==> src/rtl/vend_pkg.sv <==
// Shared types and coin encoding for the vending transaction controller.
package vend_pkg;

    localparam int CREDIT_W = 5;

    typedef enum logic [2:0] {
        IDLE    = 3'd0,
        COLLECT = 3'd1,
        VEND    = 3'd2,
        CHANGE  = 3'd3,
        DONE    = 3'd4
    } state_t;

    localparam logic [1:0] COIN_1  = 2'b00;
    localparam logic [1:0] COIN_2  = 2'b01;
    localparam logic [1:0] COIN_5  = 2'b10;
    localparam logic [1:0] COIN_10 = 2'b11;

    function automatic logic [CREDIT_W-1:0] coin_value(input logic [1:0] code);
        logic [CREDIT_W-1:0] v;
        case (code)
            COIN_1:  v = CREDIT_W'(1);
            COIN_2:  v = CREDIT_W'(2);
            COIN_5:  v = CREDIT_W'(5);
            default: v = CREDIT_W'(10);
        endcase
        return v;
    endfunction

endpackage

==> src/rtl/vend_change_sub.sv <==
// Change-subtract datapath: paid minus zero-extended price.
module vend_change_sub #(
    parameter int CREDIT_W = 5,
    parameter int PRICE_W  = 4
) (
    input  logic [CREDIT_W-1:0] paid,
    input  logic [PRICE_W-1:0]  price,
    output logic [CREDIT_W-1:0] change
);

    assign change = paid - CREDIT_W'(price);

endmodule

==> src/rtl/vend_change_ctrl.sv <==
// Vending transaction controller: credit accumulation, selection check,
// and greedy one-coin-per-handshake change payout.
module vend_change_ctrl
    import vend_pkg::*;
#(
    parameter int CREDIT_W   = 5,
    parameter int PRICE_W    = 4,
    parameter int MAX_CREDIT = 31
) (
    input  logic                clk,
    input  logic                rst_n,
    input  logic                coin_valid,
    input  logic [1:0]          coin_val,
    input  logic                sel_valid,
    input  logic [PRICE_W-1:0]  sel_price,
    input  logic                cancel,
    input  logic                coin_out_ready,
    output logic [CREDIT_W-1:0] credit,
    output logic                coin_reject,
    output logic                insufficient,
    output logic                vend_pulse,
    output logic                coin_out_valid,
    output logic [1:0]          coin_out_val,
    output logic                busy,
    output logic                done
);

    state_t              state;
    logic [CREDIT_W-1:0] remaining;
    logic [CREDIT_W-1:0] change_w;
    logic [CREDIT_W-1:0] coin_in_w;
    logic [CREDIT_W:0]   coin_sum;
    logic [CREDIT_W-1:0] rem_next;
    logic                price_ok;

    vend_change_sub #(
        .CREDIT_W (CREDIT_W),
        .PRICE_W  (PRICE_W)
    ) u_change (
        .paid   (credit),
        .price  (sel_price),
        .change (change_w)
    );

    // Largest coin not exceeding the amount still owed.
    function automatic logic [1:0] pick_coin(input logic [CREDIT_W-1:0] r);
        logic [1:0] c;
        if (r >= CREDIT_W'(10))      c = COIN_10;
        else if (r >= CREDIT_W'(5))  c = COIN_5;
        else if (r >= CREDIT_W'(2))  c = COIN_2;
        else                         c = COIN_1;
        return c;
    endfunction

    assign coin_in_w = CREDIT_W'(coin_value(coin_val));
    assign coin_sum  = {1'b0, credit} + {1'b0, coin_in_w};
    assign price_ok  = credit >= CREDIT_W'(sel_price);
    assign rem_next  = remaining - CREDIT_W'(coin_value(coin_out_val));

    // Change port handshake: coin_out_valid/coin_out_val are registered and
    // held unchanged until a rising edge sees coin_out_valid && coin_out_ready;
    // that edge retires the coin and presents the next one (or drops valid).
    always_ff @(posedge clk or negedge rst_n) begin
        if (!rst_n) begin
            state          <= IDLE;
            credit         <= '0;
            remaining      <= '0;
            coin_reject    <= 1'b0;
            insufficient   <= 1'b0;
            vend_pulse     <= 1'b0;
            coin_out_valid <= 1'b0;
            coin_out_val   <= 2'b00;
            busy           <= 1'b0;
            done           <= 1'b0;
        end else begin
            coin_reject  <= 1'b0;
            insufficient <= 1'b0;
            vend_pulse   <= 1'b0;
            done         <= 1'b0;
            case (state)
                IDLE, COLLECT: begin
                    if (cancel) begin
                        coin_reject    <= coin_valid;
                        remaining      <= credit;
                        coin_out_valid <= credit != '0;
                        coin_out_val   <= pick_coin(credit);
                        busy           <= 1'b1;
                        state          <= CHANGE;
                    end else if (sel_valid) begin
                        coin_reject <= coin_valid;
                        if (price_ok) begin
                            remaining  <= change_w;
                            vend_pulse <= 1'b1;
                            busy       <= 1'b1;
                            state      <= VEND;
                        end else begin
                            insufficient <= 1'b1;
                        end
                    end else if (coin_valid) begin
                        if (coin_sum <= (CREDIT_W+1)'(MAX_CREDIT)) begin
                            credit <= coin_sum[CREDIT_W-1:0];
                            state  <= COLLECT;
                        end else begin
                            coin_reject <= 1'b1;
                        end
                    end
                end
                VEND: begin
                    coin_reject    <= coin_valid;
                    coin_out_valid <= remaining != '0;
                    coin_out_val   <= pick_coin(remaining);
                    state          <= CHANGE;
                end
                CHANGE: begin
                    coin_reject <= coin_valid;
                    if (remaining == '0) begin
                        coin_out_valid <= 1'b0;
                        done           <= 1'b1;
                        state          <= DONE;
                    end else if (coin_out_valid && coin_out_ready) begin
                        remaining      <= rem_next;
                        coin_out_valid <= rem_next != '0;
                        coin_out_val   <= pick_coin(rem_next);
                    end
                end
                DONE: begin
                    coin_reject <= coin_valid;
                    credit      <= '0;
                    remaining   <= '0;
                    busy        <= 1'b0;
                    state       <= IDLE;
                end
                default: begin
                    state <= IDLE;
                end
            endcase
        end
    end

endmodule

==> config.mk <==
export PLATFORM = asap7
export DESIGN_NAME = vend_change_ctrl
export DESIGN_NICKNAME = d
export VERILOG_FILES = /design/src/rtl/vend_pkg.sv /design/src/rtl/vend_change_sub.sv /design/src/rtl/vend_change_ctrl.sv
export SDC_FILE = /design/constraint.sdc
export NUM_CORES = 1
export LEC_CHECK = 0
export BUFFER_PORTS_ARGS = -buffer_cell BUFx2_ASAP7_75t_R
export CAP_MARGIN = 0
export CORE_UTILIZATION = 55
export CORNER = BC
export CTS_CLUSTER_SIZE = 40
export DETAILED_ROUTE_END_ITERATION = 8
export PLACE_DENSITY = 0.77
export SLEW_MARGIN = 20
export SYNTH_ARGS = -nofsm -noshare
export SYNTH_HDL_FRONTEND = slang
export SYNTH_HIERARCHICAL = 1
export SYNTH_MINIMUM_KEEP_SIZE = 0
export SYNTH_SLANG_ARGS = --single-unit
==> constraint.sdc <==
# times in ps, capacitances in fF
create_clock -name clk -period 495 [get_ports clk]
set_input_delay 99 -clock clk [delete_from_list [all_inputs] [get_ports clk]]
set_output_delay 99 -clock clk [all_outputs]
set_load 1 [all_outputs]
Word level (Yosys, flattened, before mapping)
Index checks and enable logic that the tools add are counted.
{ "totals": {"regBits": 21, "inputBits": 12, "word_cells": 121} }
{ "op_classes": {"n_reduce_logical": 19, "n_eq_ne": 22, "mux": 56, "addsub": 3, "order_cmp": 11} }
{ "ops": {"columns": ["operator", "n"], "rows": [
  ["$mux 5", 9],
  ["$pmux 4 s3", 2],
  ["$mux 1", 23],
  ["$mux 2", 9],
  ["$mux 3", 6],
  ["$ne 2x2->1 const B", 8],
  ["$ge 5x2->1 const B", 3],
  ["$ge 5x3->1 const B", 3],
  ["$ge 5x4->1 const B", 3],
  ["$pmux 5 s3", 1],
  ["$reduce_bool 5->1", 3],
  ["$ne 4x4->1 const B", 3],
  ["$pmux 5 s2", 1],
  ["$reduce_and 5->1", 2],
  ["$ne 3x3->1 const B", 3],
  ["$pmux 3 s3", 1],
  ["$reduce_and 4->1", 2],
  ["$add 5x5->6", 1],
  ["$eq 3x2->1 const B", 2],
  ["$le 6x5->1 const B", 1],
  ["$pmux 2 s3", 1],
  ["$reduce_and 3->1", 2],
  ["$reduce_bool 3->1", 2],
  ["$ge 5x4->1", 1],
  ["15 further kinds", 19]
]} }

Logic depth before layout (Yosys ltp)
{ "depth": {"depth_word": 10, "mapped_depth": 11, "depth_no_buf": 10} }

Modules after synthesis
The synthesis kept the hierarchy.
{ "by_module_without_submodules": {"columns": ["module", "seq_area_each_um2", "area_per_inst_um2", "cells_each", "instances"], "rows": [
  ["vend_change_ctrl", 7.961, 29.145, 234, 1],
  ["vend_change_sub", 0.000, 1.662, 14, 1]
]} }

Worst setup path after synthesis
No wires, ideal clock.
{ "synth_timing": {"path_kind": "input to register", "from": "input port sel_price[0]", "to": "register remaining[3]", "setup_ps": 14.7, "stages": 8, "arrival_ps": 252.0, "path_slack_ps": 228.3, "cell_sequence": "AND2x2 FAx1 FAx1 XNOR2x2 XNOR2x2 AO21x1 AO221x1 OA21x2"} }
{ "synth_between": {"elab_chain_cells": 5, "elab_cells_between_ends": 8, "cone_classes": "add/sub (1); order compare (1); eq/ne (1); mux (4); reduce/logical (1)"} }
{ "synth_rtl": {"columns": ["element", "line", "rtl"], "rows": [
  ["from (decl)", "vend_change_ctrl.sv:15", "input logic [PRICE_W-1:0] sel_price,"],
  ["$sub 5x4->5", "vend_change_sub.sv:11", "assign change = paid - CREDIT_W'(price);"],
  ["named net change_w[3]", "vend_change_ctrl.sv:30", "logic [CREDIT_W-1:0] change_w;"],
  ["$mux 5", "vend_change_ctrl.sv:91", "if (price_ok) begin"],
  ["$mux 5", "vend_change_ctrl.sv:89", "end else if (sel_valid) begin"],
  ["$mux 5", "vend_change_ctrl.sv:82", "if (cancel) begin"],
  ["$pmux 5 s3", "vend_change_ctrl.sv:80", "case (state)"],
  ["to (signal assigned)", "vend_change_ctrl.sv:84", "remaining <= credit;"],
  ["to (signal assigned)", "vend_change_ctrl.sv:92", "remaining <= change_w;"],
  ["to (signal assigned)", "vend_change_ctrl.sv:121", "remaining <= rem_next;"],
  ["to (decl)", "vend_change_ctrl.sv:29", "logic [CREDIT_W-1:0] remaining;"]
]} }
The timed path passes the listed nets, and every way through them passes these cells. The select of a mux whose other input is x is not followed.
A chain may end at the register's enable or synchronous reset.

Worst setup path in the final report
{ "layout_timing": {"from": "register credit[1]", "to": "register remaining[3]"} }
{ "layout_between": {"elab_chain_cells": 5, "elab_cells_between_ends": 8, "cone_classes": "add/sub (1); order compare (1); eq/ne (1); mux (4); reduce/logical (1)"} }
{ "layout_rtl": {"columns": ["element", "line", "rtl"], "rows": [
  ["from (decl)", "vend_change_ctrl.sv:18", "output logic [CREDIT_W-1:0] credit,"],
  ["from (signal assigned)", "vend_change_ctrl.sv:101", "credit <= coin_sum[CREDIT_W-1:0];"],
  ["$sub 5x4->5", "vend_change_sub.sv:11", null],
  ["named net change_w[3]", "vend_change_ctrl.sv:30", null],
  ["$mux 5", "vend_change_ctrl.sv:91", null],
  ["$mux 5", "vend_change_ctrl.sv:89", null],
  ["$mux 5", "vend_change_ctrl.sv:82", null],
  ["$pmux 5 s3", "vend_change_ctrl.sv:80", null]
]} }
The timed path passes the listed nets, and every way through them passes these cells. The select of a mux whose other input is x is not followed.

==> metrics <==
DR pass1 iterations=3; final number of max-transition violations=0; top-level I/O count=25; DR WL/cell=~1.8 µm; first-pass GRT wire length=989 µm; largest net degree at the start of global routing=22; Clk Latency, worst-skew pair=35 ps; RSZ-0062 raised after global routing=no; Largest stage delay, worst path=70 ps; crit-path cells=INVx1, INVx1, FAx1, FAx1, XNOR2x2, XNOR2x2, AO21x1, AO221x1, OA21x2; Post-Route WL=593 µm; Synth warnings=33; total negative slack=0 ps; pwr/cell area=19,400 nW/µm²; vias=about 2,400; r2r startpoint=credit[1]$_DFFE_PN0P_; hold depth=3; register area share after synthesis=about a quarter; Final #Nets=300; HP Class=flip-flop to flip-flop; worst ir drop on vdd=0.00333 V; Top FF cell, synth=DFFASRHQNx1; Hold Path End=busy$_DFFE_PN0P_; Hold Buf Count CTS=0; clock slew at reported path FFs=27 ps; Setup-failing EPs final=0; R2R setup slack=222 ps; DR vias/cell=7.13; Area contributors post-synth=DFFASRHQNx1 26%, AO21x1 7.1%, OA21x2 6.0%; Diodes inserted=0; Worst R2R End=remaining[3]$_DFFE_PN0P_; Hold Violations, Final=0; crit start category=flip-flop; Root Buffer=BUFx2; FF+latch count, synth=21; dpl cells=between 300 and 400; M3 WL=280 µm; status=completed; crit path DAT=296 ps; commonest non-fill, non-tap cells in the layout=28 x INVx1, 28 x BUFx2, 25 x AO21x1; Max Fanout on Critical Path=10; Die H=9.48 µm; IO buf count=24; Clock Skew=around 3.2 ps; HPWL Detailed=between 400 and 500 µm; vias in the first global route=about 2,200; Starting Density=56.7%; crit path time final=approximately 270 ps; FMAX=around 3700 MHz; DRT iter0 DRCs=29; Post-Synthesis Cell Area=30.8 µm²; fraction of registers with async set or reset after synthesis=100%; Area Growth Syn to Fin=10.2%; critical path class=flip-flop to flip-flop; Yosys top cell area share=25.8%; Tightest Pin Transition=105 ps; Tcrit/Tclk final=55.1%; Critical Path RT=518 ps; die area=~90 µm²; CTS tree=done; CP max stage cell=DFFASRHQNx1; Max-Cap Viols=0; CP endpoint kind=flip-flop; M2 wire length=240 µm; Routed Antenna Nets=0; Leak Pwr=18.4 nW; mean post-synth cell area=0.124 µm²; hold path start=busy$_DFFE_PN0P_; Yosys top cell by area=DFFASRHQNx1; post-synthesis cell type count=46; Slew HR=about two thirds; M4 WL post-DR=59 µm; Overflow after GRT=0; post-route non-filler standard cell count=approximately 340; Total Routing Usage GR=8.41%; post-CTS resize count=0; htree depth=1; clock buffer depth=2; CTS buffer count=3; CP top delay family=flip-flops; cell count after synthesis=around 250; Design Power=0.659 mW; floorplan row count=27; share of layout cells above drive strength 1=36.3%; core area=~54 µm²; GPL Wtd Cong=~0.56; DRC=0; worst r2r path cells=9; die width=9.48 µm; crit path buf inv count=2; setup bufs post-CTS=0; clock sinks=21
cell families (layout without fill, tap and decap cells):
family,Yosys count,count (layout),share of synthesized area (%)
compound gates,88,88,32.5
xor+xnor,7,7,3.69
fa+ha+maj,5,5,2.84
buf+inv,46,62,10.0
flops,21,21,25.8
other cells,1,21,0.142
simple gates,80,80,25.0
cell usage after synthesis, types with 2 or more instances:
library cell   n
NOR2x1         9
OR5x1          3
BUFx3          3
BUFx6f         6
OR2x2          6
MAJx2          2
OA31x2         2
OAI21x1       11
AND2x2        18
OR4x1          6
NAND2x1       13
OR2x4          2
OR3x1          9
AO22x1         5
OA211x2        9
INVx1         28
AOI21x1        2
AO32x1         4
AND3x1         7
XNOR2x2        5
AO21x1        25
FAx1           3
AO221x1        6
INVx3          3
OA21x2        18
DFFASRHQNx1   21
BUFx2          3
per-layer routing:
metal,GRT usage [%],vias up,part of all wire [%]
M1,-,924,-
M2,19.7,1328,40
M3,16.8,145,47
M4,2.34,14,9.9
M5,2.02,0,1.9
M6,0,0,0
M7,0,-,0
registers in the layout, summed over array words and instances (netlist names):
name / count
credit: 5
coin_reject: 1
coin_out_val: 2
done: 1
remaining: 5
vend_pulse: 1
coin_out_valid: 1
busy: 1
state: 3
insufficient: 1
where the power goes:
part           switching [mW]  total (mW)  internal (mW)
Combinational           0.218       0.466          0.248
Sequential             0.0617       0.162          0.100
Clock                  0.0200      0.0309         0.0108
Total                   0.300       0.659          0.359
layout make-up:
| cell class | count | area, µm² |
|---|---|---|
| flip-flops and latches | 21 | 7.96 |
| tie cells | 21 | 0.919 |
| well taps | 54 | 1.57 |
| fillers | 331 | 20.4 |
| multi-input cells | 180 | 19.7 |
| clock buffers | 4 | 0.292 |
| inverters | 34 | 1.74 |
| repair buffers | 24 | 1.75 |
stage by stage:
| step | setup WS, ps | hold slack, ps | area [µm²] | util, % |
|---|---|---|---|---|
| 3_3_place_gp | 209 | 44.5 | 33.7 | 61.9 |
| 4_1_cts | 223 | 45.7 | 33.9 | 62.5 |
| 2_1_floorplan | 228 | 45.4 | 31.7 | - |
| 6_report | 222 | 45.0 | 33.9 | 62.5 |
| 3_5_place_dp | 207 | 44.8 | 33.7 | 61.9 |
| 5_1_grt | 214 | 47.6 | 33.9 | 62.5 |
how the worst max path moves through the flow:
stage | slack (ps) | startpoint | endpoint | cells past startpoint
6_report | 222 | credit[1]$_DFFE_PN0P_ | remaining[3]$_DFFE_PN0P_ | 9
4_1_cts | 223 | credit[1]$_DFFE_PN0P_ | remaining[3]$_DFFE_PN0P_ | 9
5_1_grt | 214 | credit[1]$_DFFE_PN0P_ | remaining[3]$_DFFE_PN0P_ | 9
2_1_floorplan | 228 | sel_price[0] | remaining[3]$_DFFE_PN0P_ | 8
3_5_place_dp | 207 | sel_price[0] | remaining[3]$_DFFE_PN0P_ | 9
3_3_place_gp | 209 | sel_price[0] | remaining[3]$_DFFE_PN0P_ | 9
tightest hold or removal path, cell delays in order (launching register included):
cell and delay, ps:
DFFASRHQNx1 41, INVx1 8, OAI21x1 6, OAI21x1 5
Power figures use the tool's default switching activity.
